==> src/rtl/qoi_decoder.sv <==
// qoi_decoder: turns a QOI chunk byte stream into a pixel stream.
// One byte in and at most one pixel out per cycle, through a registered output.
module qoi_decoder #(
    parameter int COMPONENTS = 4
) (
    input  logic                    clk,
    input  logic                    rst_n,
    input  logic                    frame_start,
    input  logic [7:0]              istream,
    input  logic                    istream_valid,
    output logic                    istream_ready,
    output logic [8*COMPONENTS-1:0] pixel,
    output logic                    pixel_valid,
    input  logic                    pixel_ready
);
    typedef enum logic [3:0] {
        S_OP, S_RGB_R, S_RGB_G, S_RGB_B,
        S_RGBA_R, S_RGBA_G, S_RGBA_B, S_RGBA_A,
        S_LUMA2, S_RUN
    } state_t;

    state_t      state, state_nx;
    logic [31:0] prev, pix_q, px;
    logic [31:0] idx_mem [64];
    logic [63:0] idx_vld;
    logic [7:0]  tr, tg, tb, dg;
    logic [7:0]  tr_nx, tg_nx, tb_nx, dg_nx;
    logic [5:0]  run_cnt, cnt_nx, slot;
    logic [7:0]  pr, pg, pb, pa;
    logic [7:0]  df_r, df_g, df_b, lu_r, lu_g, lu_b;
    logic        vld_q, out_free, acc, issue;
    logic        op_rgb, op_rgba, op_idx, op_diff, op_luma, op_run;

    assign {pr, pg, pb, pa} = prev;
    assign out_free      = !vld_q | pixel_ready;
    assign istream_ready = rst_n & (state != S_RUN) & out_free;
    assign acc           = istream_valid & istream_ready;
    assign pixel_valid   = vld_q;

    assign op_rgb  = istream == 8'hFE;
    assign op_rgba = istream == 8'hFF;
    assign op_idx  = istream[7:6] == 2'b00;
    assign op_diff = istream[7:6] == 2'b01;
    assign op_luma = istream[7:6] == 2'b10;
    assign op_run  = istream[7:6] == 2'b11 & !op_rgb & !op_rgba;

    assign df_r = pr + {6'd0, istream[5:4]} - 8'd2;
    assign df_g = pg + {6'd0, istream[3:2]} - 8'd2;
    assign df_b = pb + {6'd0, istream[1:0]} - 8'd2;
    assign lu_g = pg + dg;
    assign lu_r = pr + dg + {4'd0, istream[7:4]} - 8'd8;
    assign lu_b = pb + dg + {4'd0, istream[3:0]} - 8'd8;

    // Hash taken mod 64 throughout, so only the low 6 bits of each channel matter
    assign slot = px[29:24] * 6'd3 + px[21:16] * 6'd5
                + px[13:8] * 6'd7 + px[5:0] * 6'd11;

    always_comb begin
        state_nx = state;
        tr_nx    = tr;
        tg_nx    = tg;
        tb_nx    = tb;
        dg_nx    = dg;
        cnt_nx   = run_cnt;
        issue    = 1'b0;
        px       = prev;
        unique case (state)
            S_OP: if (acc) begin
                unique case (1'b1)
                    op_rgb:  state_nx = S_RGB_R;
                    op_rgba: state_nx = S_RGBA_R;
                    op_idx: begin
                        issue = 1'b1;
                        px    = idx_vld[istream[5:0]] ? idx_mem[istream[5:0]] : '0;
                    end
                    op_diff: begin
                        issue = 1'b1;
                        px    = {df_r, df_g, df_b, pa};
                    end
                    op_luma: begin
                        dg_nx    = {2'd0, istream[5:0]} - 8'd32;
                        state_nx = S_LUMA2;
                    end
                    op_run: begin
                        issue  = 1'b1;
                        cnt_nx = istream[5:0];
                        if (istream[5:0] != 6'd0) state_nx = S_RUN;
                    end
                endcase
            end
            S_RGB_R: if (acc) begin tr_nx = istream; state_nx = S_RGB_G; end
            S_RGB_G: if (acc) begin tg_nx = istream; state_nx = S_RGB_B; end
            S_RGB_B: if (acc) begin
                issue    = 1'b1;
                px       = {tr, tg, istream, pa};
                state_nx = S_OP;
            end
            S_RGBA_R: if (acc) begin tr_nx = istream; state_nx = S_RGBA_G; end
            S_RGBA_G: if (acc) begin tg_nx = istream; state_nx = S_RGBA_B; end
            S_RGBA_B: if (acc) begin tb_nx = istream; state_nx = S_RGBA_A; end
            S_RGBA_A: if (acc) begin
                issue    = 1'b1;
                px       = {tr, tg, tb, istream};
                state_nx = S_OP;
            end
            S_LUMA2: if (acc) begin
                issue    = 1'b1;
                px       = {lu_r, lu_g, lu_b, pa};
                state_nx = S_OP;
            end
            S_RUN: if (out_free) begin
                issue  = 1'b1;
                cnt_nx = run_cnt - 6'd1;
                if (run_cnt == 6'd1) state_nx = S_OP;
            end
            default: state_nx = S_OP;
        endcase
    end

    always_ff @(posedge clk or negedge rst_n) begin
        if (!rst_n)           state <= S_OP;
        else if (frame_start) state <= S_OP;
        else                  state <= state_nx;
    end

    always_ff @(posedge clk or negedge rst_n) begin
        if (!rst_n) begin
            prev    <= 32'h0000_00FF;
            idx_vld <= '0;
            run_cnt <= '0;
            pix_q   <= '0;
            vld_q   <= 1'b0;
            tr      <= '0;
            tg      <= '0;
            tb      <= '0;
            dg      <= '0;
        end else if (frame_start) begin
            prev    <= 32'h0000_00FF;
            idx_vld <= '0;
            run_cnt <= '0;
            vld_q   <= 1'b0;
        end else begin
            run_cnt <= cnt_nx;
            tr      <= tr_nx;
            tg      <= tg_nx;
            tb      <= tb_nx;
            dg      <= dg_nx;
            if (issue) begin
                pix_q         <= px;
                vld_q         <= 1'b1;
                prev          <= px;
                idx_vld[slot] <= 1'b1;
            end else if (pixel_ready) begin
                vld_q <= 1'b0;
            end
        end
    end

    // Entries are qualified by idx_vld, so the storage itself needs no reset
    always_ff @(posedge clk) begin
        if (issue && !frame_start) idx_mem[slot] <= px;
    end

    if (COMPONENTS == 3) begin : g_rgb
        assign pixel = pix_q[31:8];
    end else begin : g_rgba
        assign pixel = pix_q;
    end
endmodule

==> config.mk <==
export PLATFORM = ihp-sg13g2
export DESIGN_NAME = qoi_decoder
export DESIGN_NICKNAME = d
export VERILOG_FILES = /design/src/rtl/qoi_decoder.sv
export SDC_FILE = /design/constraint.sdc
export NUM_CORES = 2
export LEC_CHECK = 0
export BUFFER_PORTS_ARGS = -buffer_cell sg13g2_buf_2
export CORE_ASPECT_RATIO = 1.4
export CORE_MARGIN = 20
export CORE_UTILIZATION = 35
export DETAILED_ROUTE_END_ITERATION = 12
export GPL_ROUTABILITY_DRIVEN = 0
export PLACE_DENSITY_LB_ADDON = 0.25
export SLEW_MARGIN = 20
export SYNTH_ARGS = -nofsm -noshare
export SYNTH_HDL_FRONTEND = slang
export SYNTH_SLANG_ARGS = --single-unit
==> constraint.sdc <==
create_clock -name clk -period 7.6 [get_ports clk]
set_input_delay 0 -clock clk [delete_from_list [all_inputs] [get_ports clk]]
set_output_delay 0 -clock clk [all_outputs]
set_load 0.005 [all_outputs]
Yosys cells after proc, flatten, opt, wreduce, memory -nomap -nowiden
Memory sizes are Yosys's and may differ from the RTL's.
Index checks and enable logic that the tools add are counted.
W data, S select, Z words.

storage, ports and cells
  register bits after elaboration = 171
  bits in writable memories = 2048
  input port bits = 13
  output and inout bits = 34
  logic and storage cells = 138
  memories = 1

operators by class
  $add $sub $neg = 18
  multiply operators = 4
  magnitude comparators = 3
  equal/unequal tests = 28
  multiplexer cells = 43
  bitwise gates (word level) = 8
  reductions and logical operators = 23

memory list
  memory   words  width  rd ports  clocked after Yosys merged registers in  wr ports  line  text
  idx_mem  64     32     1         0                                        1         24    logic [31:0] idx_mem [64];

operators by type and width
  cell                   number
  $mux W32               7
  $mux W64               2
  $pmux W32 S4           1
  $or A64 B64 Y64        1
  $pmux W32 S2           1
  $mux W4                11
  $pmux W4 S8            1
  $ne A3 B3 Y1 const B   9
  $add A8 B2 Y8          3
  $add A8 B8 Y8          3
  $mux W6                4
  $sub A8 B2 Y8 const B  3
  $add A6 B6 Y6          3
  $add A8 B4 Y8          2
  $eq A4 B3 Y1 const B   4
  $eq A8 B8 Y1 const B   2
  $pmux W4 S4            1
  $sub A8 B4 Y8 const B  2
  $lt A6 B7 Y1 const B   2
  $mul A6 B3 Y6 const B  2
  $pmux W6 S2            1
  $mux W1                11
  $reduce_and A11 Y1     1
  $reduce_and A3 Y1      3
  31 further kinds       47

Depth between registers and ports, before layout
  depth after elaboration = 17
  gate-level depth with buffers = 31
  depth with buffers taken out = 18

Least setup slack after synthesis
OpenSTA, ideal clock, no wires.

  kind = reg2reg
  start = register state[1]
  end = memory idx_mem[32][10]
  setup time = 122 ps
  data arrival time = 3554 ps
  required time = 7478 ps
  setup slack = 3923 ps
  stages on the path, launching flop included = 30
  buffers on the path = 11
  clock period less this slack = 3677 ps
  path through = dfrbpq_1 buf_16 or4_1 buf_8 nor3_2 buf_8 nand3_1 a221oi_1 buf_8 nor2_2 buf_16 o21ai_1 buf_2 buf_4 xnor2_1 buf_2 xnor2_1 a21oi_1 xnor2_1 xnor2_1 xnor2_1 a21oi_1 xor2_1 xnor2_1 mux2_1 buf_1 nor3_2 buf_4 buf_8 mux2_1

on the way
  word-level cells in the longest chain between the ends = 10
  elaborated cells between the ends (all ways) = 28
  classes of those cells = add/sub (3); mul (4); eq/ne (5); mux (10); bitwise (3); reduce/logical (3)

ends and longest elaborated chain
  element                                                line  text
  start, declared                                        22    state_t state, state_nx;
  start signal, assigned                                 123   else state <= state_nx;
  $ne A4 B4 Y1                                           36    assign istream_ready = rst_n & (state != S_RUN) & out_free;
  $and A1 B1 Y1 (2 in series)                            36
  $and A1 B1 Y1                                          37    assign acc = istream_valid & istream_ready;
  $mux W32 (on tied branches)                            n/a
  $pmux W32 S4                                           67    unique case (state)
  $mul A6 B2 Y6 / $mul A6 B3 Y6 (equally long branches)  55    assign slot = px[29:24] * 6'd3 + px[21:16] * 6'd5
  $add A6 B6 Y6                                          55
  $add A6 B6 Y6 (2 in series)                            56    + px[13:8] * 6'd7 + px[5:0] * 6'd11;
  end, declared                                          24

Parallel ways exist; a longest one is shown, timed or not.

Worst setup path in the final report
  start = input istream[2]
  end = memory idx_mem[18][4]

on the way
  word-level cells in the longest chain between the ends = 11
  elaborated cells between the ends (all ways) = 34
  classes of those cells = add/sub (7); mul (4); eq/ne (2); mux (14); bitwise (2); reduce/logical (4); memory (1)

ends and longest elaborated chain
  element                                                                 line  text
  start, declared                                                         9     input logic [7:0] istream,
  parallel branches: the longest is 11 deep, another holds $add A8 B2 Y8  n/a

Parallel ways; which one is timed is not known. The select of a mux whose other input is x is not followed.

==> results.tsv <==
metric	value	unit
hp-start	istream[4]	
switching_share	23.5	%
end_kind	flop	
initial_core_util	35.3	%
clock_tree.buffer_depth	4	
finalInstanceArea	0.229	sq mm
hold_depth	3	
crit_arrival	7.19	ns
dieWidth	679	microns
placed_area	0.211	sq mm
synth_seq_cells	2217	
cp_slowest_stage_delay	0.74	ns
cts_tree	done	
slowest_stage	nand3_1	
cts_resized	0	
yosys_warnings	1	
ioPinCount	47	
setup_viol	0	
slew_headroom	59.1	%
worstSetupPathType	in -> reg	
vias	67383	
pwr-share-seq	50.9	%
combPwrFrac	20.0	%
clkPwrFrac	29.1	%
finalHoldViolations	0	
grt_pass1_vias	71095	
ys_types	37	
drc	0	
period_share	90.3	%
synth_cells	7539	
utilization	40.3	%
grt_pass1_wl	671000	microns
setup_tns	0	ns
status	complete, but fails checks	
drv_fanout	1	
dpl.hpwl	376000	microns
taps	0	
reg2reg_from	state[0]	
drt-total-wl	486000	microns
grt_usage	9.55	%
die_area	0.634	sq mm
r2r_setup_slack	1.21	ns
synth_area	0.200	sq mm
crit_top_cell	buf_1	
cts.reportedPaths.clkPinSlew	0.02	ns
rows	235	
wire_per_inst	47.3	microns
p_leak	22700	nW
intPower	29.9	mW
die_h	934	microns
timing.fmax	146	MHz
syn_area_per_cell	26.5	sq um
cts.sinks	2217	
max_cap_viol_count	0	
core	0.567	sq mm
dr.first_iter.drc_count	3871	
switchingPower	9.20	mW
hold_path.class	in -> reg	
worstPathMaxFanout	8	
r2r-end	idx_mem[18][4]	
ctsRootBufferMaster	buf_16	
start_kind	primary input	
pwr_density_cell	171	mW/mm^2
cts.htree.levels	6	
antenna_left	0	
yosysSeqAreaShare	54.3	%
firstDrtPassIters	5	
r2r_cells	24	
area.growth.synth_to_final	14.4	%
insertion_delay	0.46	ns
nNetsFinal	10246	
slew_violations	0	
p_total	39.1	mW
ir_worst_vdd	9.79	mV
fin_worst_skew	0.0253	ns
cts-buffers-inserted	351	
antenna_found_initial	16	
viasPerCell	6.56	
grt_start_max_net_pins	9	
crit_required	7.93	ns
cts_setup_buffers	0	
portBuffers	46	
gr-total-overflow	0	
period_needed	6.86	ns
hold_end	tb[4]	
violations	max-fanout violations	
tightest_slew	1.02	ns
rsz0062_at_grt	false	
drive_gt1_share	6.82	%
per-stage QoR:
step	hold slack [ns]	worst slack (ns)	std cells
2_1_floorplan	0.0622	3.92	9586
3_3_place_gp	0.241	0.597	9867
3_5_place_dp	0.244	0.593	9867
4_1_cts	0.0271	0.835	10275
5_1_grt	0.0343	0.475	10275
6_report	0.257	0.737	10278
Yosys cell counts:
master / n / area share (%)
mux2_1: 2256 / 20
xnor2_1: 90 / 0.65
nand4_1: 24 / 0.13
nor4_2: 2 / 0.022
and3_1: 18 / 0.11
and2_1: 46 / 0.21
xor2_1: 25 / 0.18
mux4_1: 543 / 10
buf_1: 392 / 1.4
tiehi: 1 / 0.0036
nor2b_1: 43 / 0.20
or2_1: 35 / 0.16
nand3b_1: 8 / 0.051
dfrbpq_1: 2217 / 54
nand3_1: 86 / 0.39
or4_1: 7 / 0.051
nor3_2: 38 / 0.31
inv_1: 75 / 0.20
a221oi_1: 70 / 0.51
nand2_1: 161 / 0.58
nand2b_1: 136 / 0.62
buf_8: 190 / 2.2
buf_2: 153 / 0.69
nor2_1: 122 / 0.44
nor3_1: 56 / 0.25
or3_1: 10 / 0.064
a21oi_1: 118 / 0.54
o21ai_1: 176 / 0.80
a22oi_1: 141 / 0.77
a21o_1: 51 / 0.32
inv_2: 2 / 0.0073
and4_1: 12 / 0.087
nand2_2: 2 / 0.011
nor4_1: 22 / 0.12
buf_16: 76 / 1.7
buf_4: 129 / 0.94
nor2_2: 6 / 0.033
cell type report:
cell class                      instances  area [sq um]
Antenna cell                            3          16.3
Clock buffer                          394         17900
Clock inverter                          1          5.44
Fill cell                           32753        338000
Inverter                               77           423
Multi-Input combinational cell       4304         76800
Sequential cell                      2217        109000
Tie cell                             2048         14900
Timing Repair Buffer                 1234         10100
per-layer routing:
layer | GRT usage, % | wire length [microns] | vias to the layer above
Metal2 | 23.9 | 261000 | 32501
Metal3 | 14.7 | 206000 | 1641
Metal1 | - | - | 33213
Metal5 | 0.0300 | 588 | -
Metal4 | 0.522 | 18500 | 28
cells in the final DEF (no fill, tap or decap), types with 3 or more instances in the layout:
cell type,instances
buf_8,19
nor4_1,22
buf_4,51
or2_1,35
o21ai_1,176
nor2b_1,43
nand3b_1,8
inv_1,76
or4_1,7
xor2_1,25
nor2_1,122
nand4_1,24
a22oi_1,141
nand2b_1,136
and2_1,46
buf_1,964
and4_1,12
mux4_1,543
nor3_1,56
xnor2_1,90
nand2_1,161
nor2_2,6
nor3_2,38
dfrbpq_1,2217
tiehi,2048
buf_2,187
a21oi_1,118
antennanp,3
a21o_1,51
or3_1,10
and3_1,18
nand3_1,86
a221oi_1,70
dlygate4sd3_1,13
buf_16,394
mux2_1,2256
repair_timing:
action	CTS	global route
endpoints found under the setup margin	0	0
endpoints found under the hold margin	40	0
hold buffers	13	0
worst max path at each step:
stage | from | endpoint | slack (ns) | cells after the start
detailed placement | istream[3] | idx_mem[18][6] | 0.59 | 24
global placement | istream[0] | idx_mem[18][6] | 0.60 | 25
finish | istream[2] | idx_mem[18][4] | 0.74 | 29
floorplan | state[1] | idx_mem[32][10] | 3.92 | 29
global route | istream[3] | idx_mem[18][22] | 0.47 | 25
CTS | istream[3] | idx_mem[18][13] | 0.83 | 25
logic make-up after synthesis:
kind of cell,synth area share (%)
AOI/OAI and AO/OA,2.93
xor gates and xnor gates,0.835
buffers and inverters,7.23
DFF,54.3
muxes,30.8
other,0.00363
and+or+nand+nor,3.84
state kept, by name (all words and copies together) (netlist names), 4 cells and up:
name     count
idx_vld     64
pixel       32
tg           8
idx_mem   2048
state        4
prev        32
tr           8
run_cnt      6
dg           6
tb           8
worst max-delay path, delay by kind of cell:
family	cells	cell delay, ns
AOI/OAI and AO/OA	6	1.23
muxes	1	0.16
buffers and inverters	12	2.98
xor gates and xnor gates	1	0.39
and+or+nand+nor	9	2.40
power groups by stage:
stage	Clock [mW]	Combinational [mW]	Sequential [mW]
floorplan	0	6.72	19.7
global placement	0	7.59	20.0
detailed placement	0	7.67	20.1
CTS	11.4	7.74	19.9
global route	11.8	8.37	20.1
finish	11.4	7.84	19.9
Note: power is estimated with default switching activity, not from simulation.
